$ cat src/rtl/serial_word_tx.sv
`default_nettype none
// ============================================================================
// Module      : serial_word_tx
// Description : Parallel-to-serial word transmitter. A WIDTH-bit word is
//               captured through a valid/ready load handshake and shifted out
//               one bit per accepted cycle on a valid/ready serial link, with
//               first-bit (sof) and last-bit (eof) framing strobes.
//
// Ports       : clk           rising-edge clock
//               rst_n         asynchronous reset, active low
//               din_i         parallel word to send
//               load_valid_i  din_i is valid
//               load_ready_o  block can accept din_i this cycle
//               sout_o        serial data bit
//               sout_valid_o  sout_o carries a live bit
//               sout_ready_i  receiver consumes the current bit this cycle
//               sof_o         sout_o is the first transmitted bit of a word
//               eof_o         sout_o is the last transmitted bit of a word
//
// Revision    : 1.0 - initial release
// ============================================================================
module serial_word_tx #(
    parameter int WIDTH     = 8,     // word length, 2..32
    parameter bit MSB_FIRST = 1'b0   // 0: LSB first, 1: MSB first
) (
    input  logic             clk,
    input  logic             rst_n,
    input  logic [WIDTH-1:0] din_i,
    input  logic             load_valid_i,
    output logic             load_ready_o,
    output logic             sout_o,
    output logic             sout_valid_o,
    input  logic             sout_ready_i,
    output logic             sof_o,
    output logic             eof_o
);

    localparam int              c_CW    = $clog2(WIDTH);
    localparam logic [c_CW-1:0] c_LAST  = c_CW'(WIDTH - 1);

    localparam logic [0:0]      c_IDLE  = 1'b0;
    localparam logic [0:0]      c_SHIFT = 1'b1;

    logic [0:0]       state_q, state_d;
    logic [WIDTH-1:0] shreg_q, shreg_d;
    logic [c_CW-1:0]  cnt_q,   cnt_d;

    logic             w_shift;
    logic             w_eof;
    logic             w_consume;
    logic             w_load_ready;
    logic             w_accept;
    logic             w_head;
    logic [WIDTH-1:0] w_shifted;

    assign w_shift      = (state_q == c_SHIFT);
    assign w_eof        = w_shift & (cnt_q == c_LAST);
    assign w_consume    = w_shift & sout_ready_i;
    // Ready again while the last bit is being consumed, so a following word
    // can be loaded with no idle gap on the serial link.
    assign w_load_ready = ~w_shift | (w_eof & sout_ready_i);
    assign w_accept     = load_valid_i & w_load_ready;

    // The bit on the wire is always the head of the shift register; each
    // consumed bit shifts the next one into the head position.
    generate
        if (MSB_FIRST) begin : g_msb_first
            assign w_head    = shreg_q[WIDTH-1];
            assign w_shifted = {shreg_q[WIDTH-2:0], 1'b0};
        end else begin : g_lsb_first
            assign w_head    = shreg_q[0];
            assign w_shifted = {1'b0, shreg_q[WIDTH-1:1]};
        end
    endgenerate

    always_comb begin
        state_d = state_q;
        shreg_d = shreg_q;
        cnt_d   = cnt_q;
        if (w_accept) begin
            // Covers both a load from IDLE and a chained load on the last bit.
            state_d = c_SHIFT;
            shreg_d = din_i;
            cnt_d   = '0;
        end else if (w_consume) begin
            shreg_d = w_shifted;
            if (w_eof) begin
                state_d = c_IDLE;
                cnt_d   = '0;
            end else begin
                cnt_d   = cnt_q + c_CW'(1);
            end
        end
    end

    always_ff @(posedge clk or negedge rst_n) begin
        if (!rst_n) begin
            state_q <= c_IDLE;
            shreg_q <= '0;
            cnt_q   <= '0;
        end else begin
            state_q <= state_d;
            shreg_q <= shreg_d;
            cnt_q   <= cnt_d;
        end
    end

    // All serial outputs decode registered state only and are gated by SHIFT,
    // so they drop immediately on reset and are quiet in IDLE.
    assign load_ready_o = w_load_ready;
    assign sout_valid_o = w_shift;
    assign sout_o       = w_shift & w_head;
    assign sof_o        = w_shift & (cnt_q == '0);
    assign eof_o        = w_eof;

endmodule
`default_nettype wire
$ cat config.mk
export PLATFORM = ihp-sg13g2
export DESIGN_NAME = serial_word_tx
export DESIGN_NICKNAME = d
export VERILOG_FILES = /design/src/rtl/serial_word_tx.sv
export SDC_FILE = /design/constraint.sdc
export NUM_CORES = 1
export LEC_CHECK = 0
export BUFFER_PORTS_ARGS = -buffer_cell sg13g2_buf_4
export CORE_MARGIN = 17
export CORE_UTILIZATION = 30
export CTS_CLUSTER_SIZE = 4
export DETAILED_ROUTE_END_ITERATION = 8
export GPL_TIMING_DRIVEN = 0
export PLACE_DENSITY = 0.6
export SKIP_LAST_GASP = 1
export SLEW_MARGIN = 20
export SYNTH_ARGS = -nofsm -noshare
export SYNTH_HDL_FRONTEND = slang
export SYNTH_SLANG_ARGS = --single-unit
$ cat constraint.sdc
create_clock -name clk -period 0.85 [get_ports clk]
set_input_delay 0.17 -clock clk [delete_from_list [all_inputs] [get_ports clk]]
set_output_delay 0.17 -clock clk [all_outputs]
set_load 0.02 [all_outputs]
======== Word-level counts from Yosys, hierarchy flattened ========
Cells that the tools add are included.
word-level totals
  output and inout port bits .............. 5
  register bits ........................... 12
  word-level logic and storage cells ...... 25
  bits of input ports ..................... 12
operators by class
  reductions and logical operators ........ 4
  bitwise operators ....................... 8
  eq/ne operators ......................... 1
  add/sub/neg operators ................... 1
  mux-type cells .......................... 8
operators by type and width
  operator             count
  $mux 8               2
  $mux 3               3
  $and 1x1->1          6
  $reduce_bool 2->1    2
  $add 3x1->3 const B  1
  $eq 3x3->1 const B   1
  $logic_not 3->1      1
  $mux 1               3
  $reduce_and 2->1     1
  $not 1->1            1
  $or 1x1->1           1

======== Logic depth before layout (Yosys ltp) ========
Gate-level depths: netlist of run 1.
  depth in word-level cells ............... 7
  mapped depth ............................ 5
  mapped depth without buffers ............ 3

======== Worst setup path after synthesis of run 1 ========
No wires, ideal clock.
  kind .................................... reg2out
  start point ............................. reg state_q, in the netlist sout_valid_o
  end point ............................... out sof_o
  setup slack ............................. -128 ps
  path buffers ............................ 1
  stages on the path, launching flop included .. 4
  arrival ................................. 808 ps
  data required time ...................... 680 ps
  cell sequence ........................... dfrbpq_1 -> buf_2 -> inv_1 -> nor4_1
on the way
  cells in the longest elaborated chain, start to end .. 1
RTL lines
  item                      RTL line  text
  start: declaration        44        logic [0:0] state_q, state_d;
  start signal: assignment  98        state_q <= c_IDLE;
  start signal: assignment  102       state_q <= state_d;
  $and 1x1->1               113       assign sof_o = w_shift & (cnt_q == '0);
  end: declaration          34        output logic sof_o,
No other way between the ends.

======== Worst setup path in the final report of run 1 ========
  start point ............................. reg cnt_q[0]
  end point ............................... out load_ready_o
on the way
  cells in the longest elaborated chain, start to end .. 4
RTL lines
  item                      RTL line  text
  start: declaration        46        logic [c_CW-1:0] cnt_q, cnt_d;
  start signal: assignment  104       cnt_q <= cnt_d;
  $eq 3x3->1                57        assign w_eof = w_shift & (cnt_q == c_LAST);
  $and 1x1->1               57
  $and 1x1->1               61        assign w_load_ready = ~w_shift | (w_eof & sout_ready_i);
  $or 1x1->1                61
  end: declaration          30        output logic load_ready_o,
No other way between the ends.

==> results of run 1 <==
==> per-layer routing <==
metal,up-vias,part of all wire (%)
Metal5,-,0
Metal1,410,-
Metal3,16,38
Metal4,0,2.0
Metal2,374,60
==> synthesized netlist by cell type (all sizes together) <==
cell type / instances / area, um2
a21o: 1 / 12.7
a21oi: 12 / 109
and4: 2 / 29.0
buf: 8 / 118
dfrbpq: 12 / 588
inv: 11 / 59.9
mux2: 1 / 18.1
nand2: 10 / 72.6
nand3: 10 / 90.7
nand4: 1 / 10.9
nor2: 16 / 116
nor4: 1 / 10.9
o21ai: 2 / 18.1
or3: 7 / 88.9
xor2: 1 / 14.5
==> how the worst min path moves through the flow <==
stage,end,slack [ns],cells past startpoint
final,shreg_q[7],0.19,2
after global routing,shreg_q[7],0.18,2
after CTS,shreg_q[7],0.18,2
after detailed placement,shreg_q[7],0.34,3
after global placement,shreg_q[7],0.33,3
after floorplan,cnt_q[0],0.27,0
==> report_power, final <==
part           internal, uW  switching (uW)
Combinational           637             419
Clock                  71.1             125
Sequential             1070             114
Total                  1780             658
==> what timing repair did <==
action | in CTS | in global routing
setup buffers | 13 | 8
pin swaps | 4 | 7
endpoints found under the setup margin | 16 | 17
gates resized for setup | 26 | 27
==> placed cells by master, fill, tap and decap left out, drive strengths merged <==
master	Yosys	routed
nor4	1	1
nand2	10	10
mux2	1	1
dfrbpq	12	12
a21oi	12	12
a21o	1	1
o21ai	2	2
or3	7	7
nor2	16	16
nand3	10	10
and4	2	2
buf	8	50
inv	11	11
xor2	1	1
nand4	1	1
==> per-stage QoR <==
| step | instance area (um2) | hold WS (ns) | cells | setup slack (ns) |
|---|---|---|---|---|
| 2_1_floorplan | 1380 | 0.267 | 95 | -0.00844 |
| 3_3_place_gp | 1620 | 0.334 | 111 | -0.0581 |
| 3_5_place_dp | 1680 | 0.344 | 120 | -0.347 |
| 4_1_cts | 1910 | 0.182 | 134 | -0.182 |
| 5_1_grt | 2090 | 0.180 | 137 | -0.221 |
| 6_report | 2090 | 0.187 | 137 | -0.169 |
==> registers in the layout (all words and copies together) (netlist names) <==
name / cells
cnt_q: 3
sout_valid_o: 1
shreg_q: 8
==> logic make-up (layout without fill, tap and decap cells) <==
| family | count (synthesis) | in the layout | synth area share [%] |
|---|---|---|---|
| DFF | 12 | 12 | 43.3 |
| buffers and inverters | 19 | 61 | 13.1 |
| muxes | 1 | 1 | 1.34 |
| and+or+nand+nor | 47 | 47 | 30.9 |
| AOI/OAI and AO/OA | 15 | 15 | 10.3 |
| xor gates and xnor gates | 1 | 1 | 1.07 |
==> final cells by class <==
cell class              instances  area (um2)  share of cell area, %
plain buffers                   6         116                   5.55
multi-input cells              64         650                   31.0
repair buffers                 41         633                   30.2
clock buffers                   3        27.2                   1.30
flip-flops and latches         12         595                   28.4
inverters                      11        72.6                   3.47
==> qor.txt, run 1 <==
=================================================================================
Outcome                                                              finished, violations left
Rel. slew slack                                                             89.6%
Critical path's most frequent cell                                          buf_8
Number of primary I/O pins                                                     17
Post-route setup slack                                                  -0.169 ns
Register clock-pin slew on the reported worst setup and hold paths        0.07 ns
Die Area                                                               0.0103 mm2
Tcrit/Tclk final                                                             120%
Source of the worst hold timing path                                     din_i[7]
Launching point of the worst reg2reg path                                cnt_q[0]
Number of clock buffers inserted by TritonCTS                                   3
Height of the die                                                          101 um
Final weighted congestion in routability-driven placement                   0.459
Number of clock sinks                                                          12
Average vias per placed instance                                             5.84
Max-cap violation count                                                         0
Overall power                                                             2430 uW
Number of standard cells after synthesis                                       95
Number of synthesized register bits                                            12
First-pass iteration count of the detailed router                               4
Number of antenna violations at the first check in global routing               0
Routed len/inst                                                           23.8 um
Deepest level of the CTS H-tree                                                 1
Layout cell share with drive strength beyond 1                              39.4%
Total number of vias                                                          800
Critical path launch point type                                         flip-flop
Post-route DRC violation count                                                  0
Type of the worst setup path                                              reg2out
Top Usage Layer GRT                                                        Metal2
Vias in the first global route                                                768
Areal power density over the cells                                    1160 mW/mm2
Reg-to-reg critical path endpoint                                      shreg_q[7]
Metal3 wirelength from detailed routing                                   1230 um
Biggest fanout along the worst timing path                                      2
Inserted Diodes                                                                 0
Global-route wire length before repair                                    4820 um
Mapped cell area                                                      0.00136 mm2
Core footprint                                                        0.00429 mm2
Crit path DAT                                                             0.85 ns
Global Route Metal2 Usage                                                   12.2%
Final setup violation count                                                    16
Worst Tran Pin Value                                                     0.260 ns
Clock Root Buffer                                                           buf_2
Pins over their fanout limit                                                    0
Path category of the worst min-delay check                                 in2reg
Failing checks                                                       setup timing
Layout Utilization                                                          48.8%
F_max                                                                     981 MHz
Net count of the finished layout                                              151
Critical path launch point                                               cnt_q[0]
TritonCTS clock tree                                                        built
Aggregate global routing overflow                                               0
Std-Cell Rows                                                                  17
Final Max Tran Viols                                                            0
Yosys cell types                                                               18
Hold-fix buffers, CTS                                                           0
Fill cell total of the finished layout                                        243
Worst-case register-to-register setup slack                              -0.16 ns
Number of input and output port buffers inserted                               16
CP Cell Sequence                                                     buf_8 -> nand4_1 -> buf_4 -> buf_8 -> nand2_2 -> buf_8
Post-detailed-placement half-perimeter wirelength                         2150 um
Number of DRC markers in iteration 0                                          106
CTS max path bufs                                                               2
Syn_area_per_cell                                                        14.3 um2
Wl on Metal2                                                              1970 um
Cell depth of the worst flop-to-flop path                                       8
Capturing element of the worst setup path                            load_ready_o
GRT Resource Usage Total                                                    4.15%
Cell type of the slowest stage on the worst timing path                  dfrbpq_2
Synth Net Count                                                               107
Total Metal4 wirelength after detailed routing                              64 um
Synth-to-layout area growth                                                 54.3%
Cell depth of the worst setup path                                              6
Required time reported for the critical path endpoint                     0.68 ns
Inserted tap cell count                                                         0
DIE WIDTH                                                                  101 um
Latest clock arrival within the worst-skew pair                           0.17 ns
Syn. warnings                                                                   1
Time the worst path needs with I/O delays and setup                       1.02 ns
Category of the worst setup path capture point                         output pin
RSZ-0062 raised after global routing                                          yes
Starting utilization of the core area                                       31.7%
Fraction of Metal4 tracks used by global routing                               0%
GR Layer Usage Metal3                                                       5.36%
Register area share after synthesis                                         43.3%
Leak pwr                                                                 0.158 uW
Setup TNS                                                                -1.70 ns
Crit path buf inv count                                                         4
Setup skew after layout                                                0.00183 ns
Final wirelength                                                          3270 um
Maximum vdd drop                                                         0.0114 V
Pin count of the biggest net entering global routing                            9
Final-report hold violation count                                               0
Family with the most delay on the worst path                         buffers and inverters
Delay contributed by the slowest stage of the critical path               0.21 ns
Final ANT Viol Nets                                                             0
=================================================================================
Power figures use the tool's default switching activity.
==> run 2, diff against run 1 <==
MAX_ROUTING_LAYER = Metal4   (was unset)
==> run 2 against run 1 <==
  * Clock-buffer cell count unchanged
  * Largest cell class unchanged
  * Die area stayed put
  * Clock skew is essentially flat
  * Via count rose by 1.5%
  * The run still ends with setup timing unresolved
==> qor.txt, run 2 (synthesized netlist as in run 1, its figures left out) <==
=================================================================================
Outcome                                                              finished, violations left
Failing checks                                                       setup timing
Number of DRC markers in iteration 0                                          108
Maximum vdd drop                                                         0.0115 V
Areal power density over the cells                                    1160 mW/mm2
Family with the most delay on the worst path                         buffers and inverters
Core footprint                                                        0.00429 mm2
Type of the worst setup path                                              reg2out
Delay contributed by the slowest stage of the critical path               0.21 ns
Pin count of the biggest net entering global routing                            9
Critical path launch point type                                         flip-flop
Std-Cell Rows                                                                  17
Inserted tap cell count                                                         0
Number of input and output port buffers inserted                               16
Critical path's most frequent cell                                          buf_8
Pins over their fanout limit                                                    0
Post-route setup slack                                                  -0.172 ns
DIE WIDTH                                                                  101 um
Required time reported for the critical path endpoint                     0.68 ns
CTS max path bufs                                                               2
Global-route wire length before repair                                    4800 um
Aggregate global routing overflow                                               0
Final std cells w/o fill                                                      137
Worst hold-check slack                                                   0.184 ns
Number of flip-flops under the largest register name                            8
Final ANT Viol Nets                                                             0
Biggest fanout along the worst timing path                                      2
Max-cap violation count                                                         0
Post-route DRC violation count                                                  0
Cell type of the slowest stage on the worst timing path                  dfrbpq_2
Overall power                                                             2440 uW
Cell depth of the worst setup path                                              6
Final Max Tran Viols                                                            0
First-pass iteration count of the detailed router                               4
Register with the highest flop count                                      shreg_q
CP Cell Sequence                                                     buf_8 -> nand4_1 -> buf_4 -> buf_8 -> nand2_2 -> buf_8
Hold-fix buffers, CTS                                                           0
Setup skew after layout                                                0.00218 ns
Final setup violation count                                                    15
Inserted Diodes                                                                 0
Starting utilization of the core area                                       31.7%
TritonCTS clock tree                                                        built
Layout cell share with drive strength beyond 1                              39.4%
Setup TNS                                                                -1.74 ns
Number of clock sinks                                                          12
Deepest level of the CTS H-tree                                                 1
Crit path DAT                                                             0.85 ns
Category of the worst setup path capture point                         output pin
F_max                                                                     978 MHz
Number of cells in the design after placement                                 120
Register clock-pin slew on the reported worst setup and hold paths        0.08 ns
Leak pwr                                                                 0.158 uW
Time the worst path needs with I/O delays and setup                       1.02 ns
Commonest cells after routing, fill and taps aside                   buf_8, buf_4, buf_1, nor2_1
Number of antenna violations at the first check in global routing               0
Cell depth of the worst flop-to-flop path                                       8
Worst setup slack before clock tree synthesis                           -0.347 ns
Leading cell type in the layout, fill and taps excluded                     buf_8
Latest clock arrival within the worst-skew pair                           0.17 ns
Average vias per placed instance                                             5.93
Height of the die                                                          101 um
Number of primary I/O pins                                                     17
Total number of vias                                                          812
Routed len/inst                                                           24.0 um
Fill cell total of the finished layout                                        243
Post-detailed-placement half-perimeter wirelength                         2150 um
Number of clock buffers inserted by TritonCTS                                   3
Net count of the finished layout                                              151
Vias in the first global route                                                776
Tcrit/Tclk final                                                             120%
Final wirelength                                                          3290 um
Worst Tran Pin Value                                                     0.255 ns
Number of cells on the worst hold path                                          2
RSZ-0062 raised after global routing                                          yes
Clock Root Buffer                                                           buf_2
GRT Resource Usage Total                                                    5.80%
Path category of the worst min-delay check                                 in2reg
Final-report hold violation count                                               0
Synth-to-layout area growth                                                 54.3%
Final weighted congestion in routability-driven placement                   0.570
Die Area                                                               0.0103 mm2
Crit path buf inv count                                                         4
Rel. slew slack                                                             89.8%
=================================================================================
[run 2: metrics by stage]
step / cell area [um2] / utilization [%]
after floorplan: 1380 / -
after global placement: 1620 / 37.7
after detailed placement: 1680 / 39.2
after CTS: 1910 / 44.6
after global routing: 2090 / 48.8
final: 2090 / 48.8
[run 2: final timing paths]
| path | from | endpoint | slack (ns) |
|---|---|---|---|
| worst max-delay path | cnt_q[0] | load_ready_o | -0.17 |
| worst min-delay path | din_i[7] | shreg_q[7] | 0.18 |
| worst max register to register | cnt_q[0] | shreg_q[7] | -0.16 |
| worst min register to register | cnt_q[1] | cnt_q[1] | 0.35 |
| max in group asynchronous | rst_n | shreg_q[0] | 0.38 |
| min in group asynchronous | rst_n | shreg_q[3] | 0.32 |
[run 2: final cells by class]
type                            count  area, um2  share of cell area [%]
Buffer                              6        116                    5.55
Clock buffer                        3       27.2                    1.30
Inverter                           11       72.6                    3.47
Multi-Input combinational cell     64        650                    31.0
Sequential cell                    12        595                    28.4
Timing Repair Buffer               41        633                    30.2
[run 2: layer usage]
layer,vias to the layer above,wire length (um),GRT usage (%)
Metal5,-,0,-
Metal4,0,80,0
Metal3,20,1240,5.43
Metal2,380,1960,12.1
Metal1,412,-,-
[run 2: where the power goes]
| group | internal [uW] | switching [uW] |
|---|---|---|
| Sequential | 1070 | 114 |
| Clock | 71.2 | 126 |
| Combinational | 637 | 420 |
[run 2: timing repair]
item                                    CTS  global route
cloned                                    0             0
setup buffers                            13             8
gates resized for setup                  26            27
pin swaps                                 4             7
endpoints found under the hold margin     0             0
endpoints found under the setup margin   16            17
==> run 3, diff against run 2 <==
--- a/config.mk
+++ b/config.mk
@@ -10,2 +10,4 @@
 export CORE_UTILIZATION = 30
+export CTS_BUF_LIST = sg13g2_buf_16
+export CTS_CLUSTER_DIAMETER = 50
 export CTS_CLUSTER_SIZE = 4
--- a/constraint.sdc
+++ b/constraint.sdc
@@ -3,2 +3,2 @@
 set_output_delay 0.17 -clock clk [all_outputs]
-set_load 0.02 [all_outputs]
+set_load 0.1 [all_outputs]
==> run 3 against run 2 <==
  * The flow still finishes with violations (setup timing)
  * Non-clock buffer count rose by 1
  * Critical path depth did not move
  * Sequential power barely moved
  * Total power rose by 31%
  * Via count fell by 9.1%
  * Clock power rose to 3.6 times the previous value
  * Die area did not move
  * Routed wire length fell by 4.5%
  * Sequential share of layout area fell by 1.2 points
  * Utilization rose by 2.2 points
  * Clock skew fell by 0.0015 ns
  * Largest power group is now combinational logic
==> qor.txt, run 3 (synthesized netlist as in run 1, its figures left out) <==
=================================================================================
Outcome                                                              finished, violations left
Failing checks                                                       setup timing
Pins over their fanout limit                                                    0
Final std cells w/o fill                                                      139
Register with the highest flop count                                      shreg_q
Aggregate global routing overflow                                               0
Global Route Metal2 Usage                                                   11.8%
Layout cell share with drive strength beyond 1                              37.4%
F_max                                                                    1000 MHz
Leading cell type in the layout, fill and taps excluded                     buf_1
Latest clock arrival within the worst-skew pair                           0.12 ns
Top Usage Layer GRT                                                        Metal2
Number of flip-flops under the largest register name                            8
Biggest fanout along the worst timing path                                      2
Inserted Diodes                                                                 0
Final ANT Viol Nets                                                             0
Required time reported for the critical path endpoint                     0.68 ns
Final setup violation count                                                    14
Vias in the first global route                                                788
Net count of the finished layout                                              152
Delay contributed by the slowest stage of the critical path               0.19 ns
Post-detailed-placement cell area                                     0.00173 mm2
Register clock-pin slew on the reported worst setup and hold paths        0.02 ns
Post-detailed-placement half-perimeter wirelength                         2140 um
Average vias per placed instance                                             5.31
Critical path launch point type                                         flip-flop
Starting utilization of the core area                                       31.7%
Synth-to-layout area growth                                                 61.1%
Category of the worst setup path capture point                         output pin
Post-route cell area                                                  0.00219 mm2
GR Layer Usage Metal3                                                       6.67%
Fill cell total of the finished layout                                        255
Post-route DRC violation count                                                  0
TritonCTS clock tree                                                        built
CTS max path bufs                                                               2
First-pass iteration count of the detailed router                               3
Leak pwr                                                                 0.150 uW
Height of the die                                                          101 um
FF/Latch Area                                                             595 um2
Number of antenna violations at the first check in global routing               0
Pin count of the biggest net entering global routing                            9
DIE WIDTH                                                                  101 um
Number of DRC markers in iteration 0                                           26
Commonest cells after routing, fill and taps aside                   buf_1, buf_4, buf_8
Global-route wire length before repair                                    4980 um
Number of clock sinks                                                          12
Crit path DAT                                                             0.83 ns
Critical path's most frequent cell                                          buf_8
Maximum vdd drop                                                        0.00935 V
Inserted tap cell count                                                         0
Areal power density over the cells                                    1460 mW/mm2
Final wirelength                                                          3140 um
Tcrit/Tclk final                                                             117%
Cell type of the slowest stage on the worst timing path                  dfrbpq_2
Total number of vias                                                          738
Rel. slew slack                                                             90.1%
Overall power                                                             3180 uW
GRT Resource Usage Total                                                    6.20%
Number of primary I/O pins                                                     17
Core footprint                                                        0.00429 mm2
CP Cell Sequence                                                     buf_8 -> nand4_1 -> buf_4 -> buf_8 -> nand2_2 -> buf_8
Total area of multi-input combinational cells                             642 um2
Setup skew after layout                                               0.000727 ns
Routed len/inst                                                           22.6 um
Number of input and output port buffers inserted                               16
RSZ-0062 raised after global routing                                          yes
Final-report hold violation count                                               0
Max-cap violation count                                                         0
Die Area                                                               0.0103 mm2
Deepest level of the CTS H-tree                                                 1
Std-Cell Rows                                                                  17
Number of clock buffers inserted by TritonCTS                                   3
Final weighted congestion in routability-driven placement                   0.595
Final Max Tran Viols                                                            0
Fraction of Metal4 tracks used by global routing                               0%
Post-route setup slack                                                  -0.148 ns
Path category of the worst min-delay check                                 in2reg
Setup TNS                                                                -1.28 ns
Number of cells in the design after placement                                 120
Time the worst path needs with I/O delays and setup                      0.998 ns
Type of the worst setup path                                              reg2out
Worst Tran Pin Value                                                     0.249 ns
Clock Root Buffer                                                          buf_16
=================================================================================
[run 3: cell count changes in the layout (fill, tap and decap cells not counted), sizes merged]
cell	before	now
buf	50	51
inv	11	12
[run 3: path summary, 6_finish.rpt]
kind	from	to	slack, ns	cells after the start
worst max-delay path	cnt_q[0]	load_ready_o	-0.15	6
worst min-delay path	din_i[7]	shreg_q[7]	0.23	2
worst max register to register	cnt_q[0]	shreg_q[5]	-0.12	7
worst min register to register	cnt_q[2]	cnt_q[2]	0.34	2
max in group asynchronous	rst_n	cnt_q[0]	0.33	2
min in group asynchronous	rst_n	shreg_q[1]	0.38	2
[run 3: layer usage]
| layer | vias to the layer above | wire length [um] |
|---|---|---|
| Metal5 | - | 0 |
| Metal4 | 0 | 21 |
| Metal1 | 407 | - |
| Metal3 | 6 | 1260 |
| Metal2 | 325 | 1860 |
[run 3: area by class of cell]
class                           count  area share, %
Clock buffer                        3           6.22
Timing Repair Buffer               42           28.3
Multi-Input combinational cell     64           29.4
Buffer                              6           5.31
Clock inverter                      1          0.249
Sequential cell                    12           27.2
Inverter                           11           3.32
[run 3: worst max-delay path, delay by kind of cell (launching register included)]
kind | cells | cell delay (ns)
buffers and inverters | 4 | 0.36
and+or+nand+nor | 2 | 0.15
DFF | 1 | 0.19
[run 3: power by group]
group	switching [uW]	internal [uW]	total [uW]
sequential	113	1080	1190
combinational	620	657	1280
clock	194	518	712
[run 3: repair_timing]
| item | in CTS | in global routing |
|---|---|---|
| hold buffers | 0 | 0 |
| cloned | 0 | 0 |
| pin swaps | 4 | 7 |
| resized for setup | 28 | 14 |
| setup buffers | 10 | 11 |
| endpoints found under the setup margin | 15 | 14 |
[run 3: stage by stage]
| step | utilization [%] | hold slack [ns] | setup slack [ns] |
|---|---|---|---|
| floorplan | - | 0.267 | -0.534 |
| global placement | 38.8 | 0.339 | -0.149 |
| detailed placement | 40.3 | 0.340 | -0.384 |
| CTS | 49.0 | 0.229 | -0.151 |
| global route | 51.0 | 0.232 | -0.195 |
| finish | 51.0 | 0.232 | -0.148 |
